==> config.mk <==
export PLATFORM = ihp-sg13g2
export DESIGN_NAME = jogo_memoria_parametrizado
export DESIGN_NICKNAME = d
export VERILOG_FILES = /design/src/rtl/jogo_memoria_parametrizado.sv
export SDC_FILE = /design/constraint.sdc
export NUM_CORES = 1
export LEC_CHECK = 0
export BUFFER_PORTS_ARGS = -buffer_cell sg13g2_buf_1
export CAP_MARGIN = 30
export CORE_MARGIN = 18
export CORE_UTILIZATION = 48
export DETAILED_ROUTE_END_ITERATION = 8
export GPL_TIMING_DRIVEN = 0
export PLACE_DENSITY = 0.75
export RECOVER_POWER = 100
export SYNTH_ARGS = -nofsm -noshare
export SYNTH_HDL_FRONTEND = slang
export SYNTH_SLANG_ARGS = --single-unit
==> constraint.sdc <==
create_clock -name clock -period 2 [get_ports clock]
set_input_delay 0.1 -clock clock [delete_from_list [all_inputs] [get_ports clock]]
set_output_delay 0.1 -clock clock [all_outputs]
set_load 0.005 [all_outputs]
==> src/rtl/jogo_memoria_parametrizado.sv <==
// jogo_memoria_parametrizado: Simon-style memory game with LFSR-grown sequence, preview and timed player entry.
module jogo_memoria_parametrizado #(
    parameter int          N_BOTOES  = 4,
    parameter int          N_RODADAS = 16,
    parameter int          T_LED     = 1000,
    parameter int          T_PAUSA   = 250,
    parameter int          T_TIMEOUT = 5000,
    parameter logic [15:0] SEMENTE   = 16'hACE1
) (
    input  logic                               clock,
    input  logic                               reset,
    input  logic                               jogar,
    input  logic                               modo,
    input  logic [N_BOTOES-1:0]                botoes,
    output logic [N_BOTOES-1:0]                leds,
    output logic                               ganhou,
    output logic                               perdeu,
    output logic                               timeout,
    output logic                               pronto,
    output logic [3:0]                         db_estado,
    output logic [$clog2(N_RODADAS+1)-1:0]     db_rodada,
    output logic [$clog2(N_RODADAS+1)-1:0]     db_indice
);
    localparam int LB   = $clog2(N_BOTOES);
    localparam int RW   = $clog2(N_RODADAS + 1);
    localparam int IW   = N_RODADAS > 1 ? $clog2(N_RODADAS) : 1;
    localparam int TM1  = T_LED > T_PAUSA ? T_LED : T_PAUSA;
    localparam int TMAX = TM1 > T_TIMEOUT ? TM1 : T_TIMEOUT;
    localparam int TW   = $clog2(TMAX + 1);

    typedef enum logic [3:0] {
        INICIAL     = 4'h0,
        PREPARA     = 4'h1,
        ACRESCENTA  = 4'h2,
        MOSTRA      = 4'h3,
        PAUSA       = 4'h4,
        ESPERA      = 4'h5,
        COMPARA     = 4'h6,
        PROX_JOGADA = 4'h7,
        PROX_RODADA = 4'h8,
        FIM_GANHOU  = 4'hA,
        FIM_PERDEU  = 4'hB,
        FIM_TIMEOUT = 4'hC
    } t_estado;

    t_estado             r_estado, w_prox;
    logic [TW-1:0]       r_tmr;
    logic [15:0]         r_lfsr;
    logic [RW-1:0]       r_rodada, r_indice;
    logic [N_BOTOES-1:0] r_jog;
    logic                r_ant;
    logic [LB-1:0]       r_mem [N_RODADAS];

    logic                w_ultimo, w_jogada, w_fb;
    logic [N_BOTOES-1:0] w_elem;

    assign w_ultimo = r_indice == r_rodada - 1'b1;
    assign w_jogada = |botoes & ~r_ant;
    assign w_fb     = r_lfsr[15] ^ r_lfsr[13] ^ r_lfsr[12] ^ r_lfsr[10];
    assign w_elem   = N_BOTOES'(1) << r_mem[IW'(r_indice)];

    always_comb begin
        w_prox = r_estado;
        case (r_estado)
            INICIAL:     w_prox = jogar ? PREPARA : INICIAL;
            PREPARA:     w_prox = ACRESCENTA;
            ACRESCENTA:  w_prox = MOSTRA;
            MOSTRA:      w_prox = r_tmr == TW'(T_LED - 1) ? PAUSA : MOSTRA;
            PAUSA:       w_prox = r_tmr != TW'(T_PAUSA - 1) ? PAUSA : w_ultimo ? ESPERA : MOSTRA;
            ESPERA:      w_prox = w_jogada ? COMPARA : r_tmr == TW'(T_TIMEOUT - 1) ? FIM_TIMEOUT : ESPERA;
            COMPARA:     w_prox = r_jog != w_elem ? FIM_PERDEU : !w_ultimo ? PROX_JOGADA :
                                  r_rodada == RW'(N_RODADAS) ? FIM_GANHOU : PROX_RODADA;
            PROX_JOGADA: w_prox = ESPERA;
            PROX_RODADA: w_prox = botoes == '0 ? ACRESCENTA : PROX_RODADA;
            FIM_GANHOU, FIM_PERDEU, FIM_TIMEOUT: w_prox = jogar ? PREPARA : r_estado;
            default:     w_prox = INICIAL;
        endcase
    end

    always_ff @(posedge clock) begin
        if (reset) begin
            r_estado <= INICIAL;
            r_tmr    <= '0;
            r_lfsr   <= SEMENTE;
            r_rodada <= '0;
            r_indice <= '0;
            r_jog    <= '0;
            r_ant    <= 1'b0;
        end else begin
            r_estado <= w_prox;
            // every state change restarts the timer, so each timed state counts from zero
            r_tmr    <= w_prox != r_estado ? '0 : r_tmr + 1'b1;
            r_ant    <= |botoes;
            if (r_estado == PREPARA && !modo)
                r_lfsr <= SEMENTE;
            else if (modo || r_estado == ACRESCENTA)
                r_lfsr <= {r_lfsr[14:0], w_fb};
            if (r_estado == ESPERA)
                r_jog <= botoes;
            if (r_estado == PREPARA)
                r_rodada <= RW'(1);
            if (r_estado == PREPARA || r_estado == ACRESCENTA)
                r_indice <= '0;
            if (r_estado == PAUSA && w_prox != PAUSA)
                r_indice <= w_ultimo ? '0 : r_indice + 1'b1;
            if (r_estado == PROX_JOGADA)
                r_indice <= r_indice + 1'b1;
            if (r_estado == PROX_RODADA && w_prox == ACRESCENTA)
                r_rodada <= r_rodada + 1'b1;
        end
    end

    always_ff @(posedge clock)
        if (!reset && r_estado == ACRESCENTA)
            r_mem[IW'(r_rodada - 1'b1)] <= r_lfsr[LB-1:0];

    assign leds      = r_estado == MOSTRA ? w_elem :
                       (r_estado == ESPERA || r_estado == PROX_JOGADA || r_estado == PROX_RODADA) ? botoes : '0;
    assign ganhou    = r_estado == FIM_GANHOU;
    assign perdeu    = r_estado == FIM_PERDEU || r_estado == FIM_TIMEOUT;
    assign timeout   = r_estado == FIM_TIMEOUT;
    assign pronto    = ganhou || perdeu;
    assign db_estado = r_estado;
    assign db_rodada = r_rodada;
    assign db_indice = r_indice;
endmodule
==> results of run 1 <==
## sequential cells by signal, summed over array words and instances, names as in the netlist, named ones only
| name | cells |
|---|---|
| r_tmr | 13 |
| r_jog | 4 |
| db_estado | 4 |
| r_mem | 32 |
| r_lfsr | 16 |
| r_ant | 1 |
| db_indice | 5 |
| db_rodada | 5 |
## layer usage
layer | up-vias | track usage, %
Metal1 | 2286 | -
Metal2 | 2089 | 22.1
Metal3 | 183 | 12.5
Metal4 | 0 | 0.265
Metal5 | - | 0
## power by group
group / internal (mW) / total, mW / switching (mW)
logic: 0.253 / 0.583 / 0.330
clock network: 1.21 / 1.78 / 0.566
registers: 2.40 / 2.44 / 0.0413
## what timing repair did
item	in CTS	in global routing
cloned	0	0
pin swaps	4	14
setup buffers	8	7
hold endpoints to repair	2	0
hold buffers	1	0
setup endpoints to repair	17	14
gates resized for setup	13	18
## path summary, 6_finish.rpt
check                           startpoint        end  slack (ns)  depth (start not counted)
worst min register to register   r_lfsr[2]  r_lfsr[2]        0.29                          2
worst max-delay path             flip-flop   r_tmr[9]        0.09                         12
worst min-delay path             botoes[1]   r_jog[1]        0.06                          3
worst max register to register   flip-flop   r_tmr[9]        0.09                         12
## critical path, cell delays in order (launching register included)
cell and delay, ns:
dfrbpq_2 0.20, buf_16 0.08, buf_8 0.09, mux4_1 0.25, mux4_1 0.25, buf_1 0.10
and4_2 0.11, a221oi_1 0.17, and3_1 0.19, buf_8 0.09, buf_16 0.07, buf_4 0.12
nor4_2 0.05
## stage by stage
stage	hold WS [ns]	util (%)	std cells	power, mW
2_1_floorplan	0.206	-	638	2.83
3_3_place_gp	0.283	53.7	666	2.93
3_5_place_dp	0.287	54.8	694	2.97
4_1_cts	0.0430	59.8	732	4.79
5_1_grt	0.0366	60.4	737	4.97
6_report	0.0574	60.4	737	4.80
## placed cells by master, fill, tap and decap left out, types with 11 or more instances in the layout
cell type,n
tiehi,84
dfrbpq_1,82
buf_1,79
nand2_1,73
nand3_1,47
mux2_1,43
inv_1,37
nor2_1,33
a21oi_1,31
o21ai_1,21
buf_16,20
nand2b_1,15
xnor2_1,13
nor4_2,12
buf_8,11
nor2b_1,11
nand4_1,11
buf_2,11
## logic make-up after synthesis
kind of cell | count (synthesis)
AOI/OAI and AO/OA | 71
muxes | 51
buffers and inverters | 65
DFF | 84
xor gates and xnor gates | 20
other | 1
and+or+nand+nor | 263
## cell type report
class	instances	area (um^2)	share of cell area, %
Multi-Input combinational cell	405	4580	40.1
Buffer	37	490	4.29
Sequential cell	84	4120	36.0
Timing Repair Buffer	72	675	5.90
Clock inverter	12	65.3	0.571
Tie cell	84	610	5.33
Inverter	26	143	1.25
Clock buffer	17	749	6.55
==> flow_summary.toml, run 1 <==
[setup_path]
required_ns = 2.17
crit_path_end_kind = "flip-flop"
path_max_fanout = 8
cp.arrival_ns = 2.08
start_kind = "flip-flop"
crit_type = "flip-flop to flip-flop"

[floorplan]
io_pins = 30
fp.dieArea_um2 = 30900
taps = 0
initial_core_util_pct = 49.5
die_w_um = 176
die_h_um = 176
fp-row-count = 36
coreArea_um2 = 18900

[status]
violations = "fanout limit"
status = "finished, violations left"

[synth]
yosys_warnings = 1
synthTopCellsByArea = "dfrbpq_1, mux2_1, nand2_1, nand3_1, a21oi_1"
ys_seq_area_share_pct = 43.9
synth_xor_area_share_pct = 3.10
muxShareOfSynthArea_pct = 11.4
yosysMostFrequentCell = "dfrbpq_1"
synth_compound_area_share_pct = 7.57
syn_inst = 555
synth.top_cell.area_share_pct = 43.9
ys.flop_type = "dfrbpq_1"
synth_cell_types = 41
ys_top_cells_by_count = "dfrbpq_1, nand2_1, nand3_1"
yosys.area_share.simple_pct = 26.5
synth-seq-cells = 84
synth_comb_area_leader = "simple AND/OR/NAND/NOR gates"
synth_area_per_cell_um2 = 16.9
synth.largest_area_cell = "dfrbpq_1"
synth_area_um2 = 9370

[placement]
pre_cts_ws_ns = -0.460
hpwl_mm = 14.5
placed_area_um2 = 10400
finalWeightedCongestion = 0.504
portBuffers = 28

[timing]
finalSetupViolCount = 0
finalHoldViolCount = 0
fin_crit_ns = 1.91
slew-limit-headroom_pct = 84.8
drv_fanout = 1
fmax_ghz = 0.523
worst_pin_slew_ns = 0.380
post-route-period-util_pct = 95.6
clock_skew_ns = 0.0182
finalSetupTns_ns = 0
layout_setup_ws_ns = 0.0879
drv_slew = 0

[finish]
drive_gt1_share_pct = 10.2
layout.nets = 735
finalInstanceArea_um2 = 11400
num-fill-cells = 974
synthToLayoutAreaGrowth_pct = 22.0
n_antenna_cell = 0

[clock_network]
cts_buffers = 17
cts_tree = "built"
cts.path.max_buffers = 2
numClockSinks = 84
clock_latency_ns = 0.30
cts_root_buffer = "buf_8"
clkSlewWorstSetupHoldPaths_ns = 0.03
h-tree-depth = 4

[drt]
top_layer = "Metal4"
wl_metal2_mm = 9.79
drt_wl_total_mm = 18.9
wl_per_cell_um = 25.6
drt_iter0_markers = 311
ant_nets = 0
dr.pass1.iters = 4
num_vias = 4558
vias_per_cell = 6.18
drc = 0
dr_wl_metal4_mm = 1.15
wl_metal3_mm = 7.94

[global_routing]
grt_pass1_vias = 4556
track_usage_pct = 8.41
grt-ovfl-total = 0
grt_max_degree = 17
antenna_found_initial = 0
grt_pass1_wl_mm = 30.0

[power]
p_leak_nw = 541
powerDensity_nw_per_um2 = 420
ir_worst_vdd_mv = 18.4

[worst_hold_path]
hold_class = "primary input to flip-flop"

[flow_run]
max_cap_violations = 0
Power figures use the tool's default switching activity.
==> inputs of run 2 (changes only) <==
- CORE_UTILIZATION: 48 -> 37
- PLACE_DENSITY: 0.75 -> 0.62
==> run 2 against run 1 <==
  * Die area grew 23%
  * Fmax shrank 0.15%
  * Setup slack lost 0.0030 ns
  * Largest power group unchanged
  * Clock power is essentially flat
  * Clock skew shrank 0.011 ns
  * The run still ends with fanout limit unresolved
  * Combinational power is essentially flat
  * Critical path type unchanged
  * Sequential power is essentially flat
  * Routed wire length grew 1.3%
  * Critical path depth is the same
  * Via count shrank 1.1%
  * First-iteration DRC count shrank 21%
  * Critical endpoint is now r_tmr[4]
  * Non-clock buffer count grew 10
==> flow_summary.toml, run 2 (synthesis results as in run 1) <==
[status]
status = "finished, violations left"
violations = "fanout limit"

[finish]
drive_gt1_share_pct = 10.7
reg_top3 = "r_mem: 32 flops, r_lfsr: 16 flops, r_tmr: 13 flops"
synthToLayoutAreaGrowth_pct = 22.9
n_antenna_cell = 0
final_cell_mix = "buf_1, tiehi, dfrbpq_1"
regMostFlops = "r_mem"
layout.nets = 745
layout_commonest_cell = "buf_1"
seqCellArea_um2 = 4120
largest_reg_flops = 32
num-fill-cells = 1449
multi_input_area_um2 = 4590

[clock_network]
cts.path.max_buffers = 2
numClockSinks = 84
cts_buffers = 17
h-tree-depth = 4
cts_tree = "built"
clkSlewWorstSetupHoldPaths_ns = 0.03
clock_latency_ns = 0.30
cts_root_buffer = "buf_8"

[timing]
clock_skew_ns = 0.00761
finalHoldViolCount = 0
drv_slew = 0
fin_crit_ns = 1.92
fmax_ghz = 0.522
worst_pin_slew_ns = 0.420
slew-limit-headroom_pct = 83.2
drv_fanout = 1
finalSetupTns_ns = 0
post-route-period-util_pct = 95.8
finalSetupViolCount = 0

[floorplan]
coreArea_um2 = 24600
io_pins = 30
fp-row-count = 41
die_w_um = 195
taps = 0
initial_core_util_pct = 38.1
die_h_um = 195
fp.dieArea_um2 = 38100

[setup_path]
worst_path_most_repeated_cell = "buf_16"
cp.depth = 12
path_max_fanout = 8
slowest_delay_ns = 0.26
required_ns = 2.16
crit_type = "flip-flop to flip-flop"
path_buf_inv = 5
path_delay_family = "multiplexers"
start_kind = "flip-flop"
slowest_stage = "mux4_1"
cp.arrival_ns = 2.07
crit_path_end_kind = "flip-flop"
reg2reg_depth = 12
worstPathCellList = "buf_16, buf_16, mux2_1, mux4_1, buf_2, mux2_2, or3_1, and4_1, a22oi_1, buf_8, buf_1, nor4_2"

[power]
swShare_pct = 19.5
p_leak_nw = 885
comb_power_share_pct = 12.1
power_mw = 4.80
clkPwrFrac_pct = 37.2
p_sw_mw = 0.938
internal-power_mw = 3.86
ir_worst_vdd_mv = 2.51
power.share.sequential_pct = 50.8
powerDensity_nw_per_um2 = 417

[global_routing]
antenna_found_initial = 0
grt-ovfl-total = 0
grt_max_degree = 17
grt_pass1_vias = 4596
track_usage_pct = 6.76
grt_pass1_wl_mm = 30.0

[drt]
dr.pass1.iters = 4
drt_wl_total_mm = 19.1
num_vias = 4507
drt_iter0_markers = 246
ant_nets = 0
vias_per_cell = 6.03
wl_per_cell_um = 25.6
drc = 0

[flow_run]
max_cap_violations = 0

[placement]
finalWeightedCongestion = 0.504
portBuffers = 28
hpwl_mm = 14.6

[worst_hold_path]
hold_depth = 3
hold_class = "primary input to flip-flop"
==> run 2: final timing paths <==
| check | from | to | slack, ns |
|---|---|---|---|
| hold / removal | botoes[2] | r_jog[2] | 0.03 |
| setup / recovery | flip-flop | r_tmr[4] | 0.08 |
| setup reg to reg | flip-flop | r_tmr[4] | 0.08 |
| hold reg to reg | r_lfsr[4] | r_lfsr[4] | 0.29 |
==> run 2: area by class of cell <==
type	count	share of cell area [%]
tie cells	84	5.29
flip-flops and latches	84	35.8
inverters	26	1.24
plain buffers	37	4.35
clock buffers	17	6.50
multi-input cells	405	39.8
clock inverters	12	0.567
repair buffers	82	6.46
==> run 2: repair_timing <==
| action | in CTS | in global routing |
|---|---|---|
| setup buffers | 11 | 15 |
| pin swaps | 6 | 16 |
| resized for setup | 14 | 19 |
| hold buffers | 1 | 0 |
| endpoints found under the hold margin | 2 | 0 |
| endpoints found under the setup margin | 17 | 15 |
==> run 2: per-stage QoR <==
stage / utilization (%) / cell area, um^2 / cells / worst slack [ns] / hold slack, ns
floorplan: - / 9970 / 638 / 0.395 / 0.206
global placement: 41.3 / 10200 / 666 / 0.184 / 0.283
detailed placement: 42.1 / 10400 / 694 / -0.524 / 0.261
CTS: 46.1 / 11400 / 735 / 0.000256 / 0.0176
global route: 46.8 / 11500 / 747 / -0.0432 / 0.0384
finish: 46.8 / 11500 / 747 / 0.0849 / 0.0337
==> run 2: tightest hold or removal path, delay by kind of cell <==
kind / cells / cell delay [ns]
simple gates: 1 / 0.05
buf+inv: 1 / 0.08
compound gates: 1 / 0.06
==> run 2: power groups by stage <==
stage | clock, mW | sequential (mW) | combinational (mW)
floorplan | 0 | 2.45 | 0.378
detailed placement | 0 | 2.46 | 0.521
global route | 1.88 | 2.45 | 0.646
CTS | 1.82 | 2.44 | 0.547
finish | 1.78 | 2.44 | 0.580
global placement | 0 | 2.46 | 0.486
==> run 2: metal layers <==
metal	track usage, %	routed length (um)
Metal2	17.1	10100
Metal5	0	0
Metal4	0.139	722
Metal3	10.6	8270
==> inputs of run 3 (changes only) <==
- CELL_PAD_IN_SITES_DETAIL_PLACEMENT: not set -> 1
- CELL_PAD_IN_SITES_GLOBAL_PLACEMENT: not set -> 2
- PLACE_DENSITY: 0.62 -> 0.81
==> run 3 against run 2 <==
  * The flow still finishes with violations (fanout limit)
  * Count of clock-buffer cells in the layout stayed put
  * Sequential cell count stayed put
  * Critical path type unchanged
  * Fmax is 0.29% lower
  * Sequential power hardly changed
  * Final area hardly changed
  * Non-clock buffer count is 7 lower
  * Die area stayed put
  * Worst hold slack worse by 0.0036 ns
==> flow_summary.toml, run 3 (synthesis results as in run 1) <==
[setup_path]
crit_type = "flip-flop to flip-flop"
reg2reg_depth = 13
r2r_slack_ns = 0.08
start_kind = "flip-flop"
required_ns = 2.16
rr_endpoint = "r_tmr[2]"
path_delay_family = "buffers and inverters"
worstPathCellList = "buf_16, buf_16, mux2_1, mux4_1, buf_1, o21ai_1, or3_1, and4_1, a22oi_1, buf_2, buf_8, buf_8, nor4_2"
cp.arrival_ns = 2.08
path_max_fanout = 8
crit_path_end_kind = "flip-flop"
path_buf_inv = 6
slowest_delay_ns = 0.29
slowest_stage = "mux4_1"

[global_routing]
grt_pass1_vias = 4652
grt-ovfl-total = 0
track_usage_pct = 7.24
grt_use_metal4_pct = 0.173
antenna_found_initial = 0
use_metal2_pct = 18.1
grt.busiest_layer = "Metal2"
grt_max_degree = 17
grt_pass1_wl_mm = 31.8
metal3_usage_pct = 11.4

[finish]
synthToLayoutAreaGrowth_pct = 22.8
layout.nets = 738
multi_input_area_um2 = 4600
reg_top3 = "r_mem: 32 flops, r_lfsr: 16 flops, r_tmr: 13 flops"
drive_gt1_share_pct = 11.1
regMostFlops = "r_mem"
layout_commonest_cell = "tiehi"
seqCellArea_um2 = 4120
num-fill-cells = 1683
n_antenna_cell = 0
final_cell_mix = "tiehi, dfrbpq_1, buf_1"
largest_reg_flops = 32

[timing]
fin_crit_ns = 1.92
finalSetupViolCount = 0
slew-limit-headroom_pct = 85.1
clock_skew_ns = 0.00424
finalHoldViolCount = 0
drv_fanout = 1
holdWs_ns = 0.0301
post-route-period-util_pct = 96.0
drv_slew = 0
layout_setup_ws_ns = 0.0794
rsz0062_at_grt = "true"
finalSetupTns_ns = 0
fmax_ghz = 0.521
worst_pin_slew_ns = 0.374

[worst_hold_path]
hold_depth = 3
hold_class = "primary input to flip-flop"
hold_end = "r_jog[0]"
hold_start = "botoes[0]"

[floorplan]
taps = 0
die_w_um = 195
initial_core_util_pct = 38.1
coreArea_um2 = 24600
die_h_um = 195
fp-row-count = 41
fp.dieArea_um2 = 38100
io_pins = 30

[drt]
drt_iter0_markers = 176
drc = 0
wl_per_cell_um = 27.4
ant_nets = 0
drt_wl_total_mm = 20.2
num_vias = 4362
vias_per_cell = 5.89
dr.pass1.iters = 4

[clock_network]
cts.path.max_buffers = 2
cts_tree = "built"
h-tree-depth = 4
cts_buffers = 17
cts_root_buffer = "buf_8"
clock_latency_ns = 0.30
numClockSinks = 84
clkSlewWorstSetupHoldPaths_ns = 0.03

[power]
powerDensity_nw_per_um2 = 418
ir_worst_vdd_mv = 11.0
p_leak_nw = 819

[placement]
portBuffers = 28
finalWeightedCongestion = 0.491
pre_cts_ws_ns = -0.507
hpwl_mm = 15.8

[status]
violations = "fanout limit"
status = "finished, violations left"

[flow_run]
max_cap_violations = 0
==> run 3: cell types whose count changed in the layout (fill, tap and decap cells not counted), moves of 2 or more <==
cell	change
buf_1	-6
buf_2	-2
nor2_1	-2
nor2_2	+2
==> run 3: repair_timing <==
item	in CTS	in global routing
gates resized for setup	16	17
endpoints found under the setup margin	17	23
endpoints found under the hold margin	1	0
hold buffers	1	0
pin swaps	5	12
setup buffers	6	10
==> run 3: final cells by class <==
type / instances / share of cell area, %
timing repair buffer: 73 / 5.79
buffer: 39 / 4.81
clock buffer: 17 / 6.51
tie: 84 / 5.30
sequential: 84 / 35.8
multi-input combinational: 405 / 40.0
clock inverter: 12 / 0.568
inverter: 26 / 1.25
==> run 3: worst max path at each step <==
stage | start | to | slack (ns) | cells after the start
after global placement | flip-flop | r_tmr[3] | 0.16 | 9
final | flip-flop | r_tmr[2] | 0.08 | 13
after floorplan | flip-flop | r_tmr[11] | 0.40 | 10
after detailed placement | flip-flop | r_tmr[8] | -0.51 | 11
after global routing | flip-flop | r_tmr[1] | -0.03 | 12
after CTS | db_estado[0] | r_tmr[2] | 0.006 | 12
==> run 3: worst reg2reg max path, stage by stage, from the launching register on <==
cell and delay (ns):
dfrbpq_2 0.20, buf_16 0.08, buf_16 0.07, mux2_1 0.17, mux4_1 0.29, buf_1 0.11
o21ai_1 0.11, or3_1 0.12, and4_1 0.15, a22oi_1 0.06, buf_2 0.11, buf_8 0.08
buf_8 0.09, nor4_2 0.13
==> run 3: metal layers <==
metal   wire length, um  vias to the layer above
Metal5                0                        -
Metal4              343                        0
Metal3             8800                       51
Metal2            11100                     2012
Metal1                -                     2299
==> run 3: report_power, final <==
part | internal, mW | total (mW) | switching, mW
sequential | 2.40 | 2.44 | 0.0413
clock | 1.21 | 1.78 | 0.568
combinational | 0.249 | 0.582 | 0.333
==> run 3: metrics by stage <==
stage	util, %	instance area, um^2	power (mW)	cells
6_report	46.7	11500	4.81	740
4_1_cts	46.0	11300	4.82	730
3_3_place_gp	41.3	10200	2.95	666
3_5_place_dp	42.1	10400	2.99	694
5_1_grt	46.7	11500	4.99	740
2_1_floorplan	-	9970	2.83	638
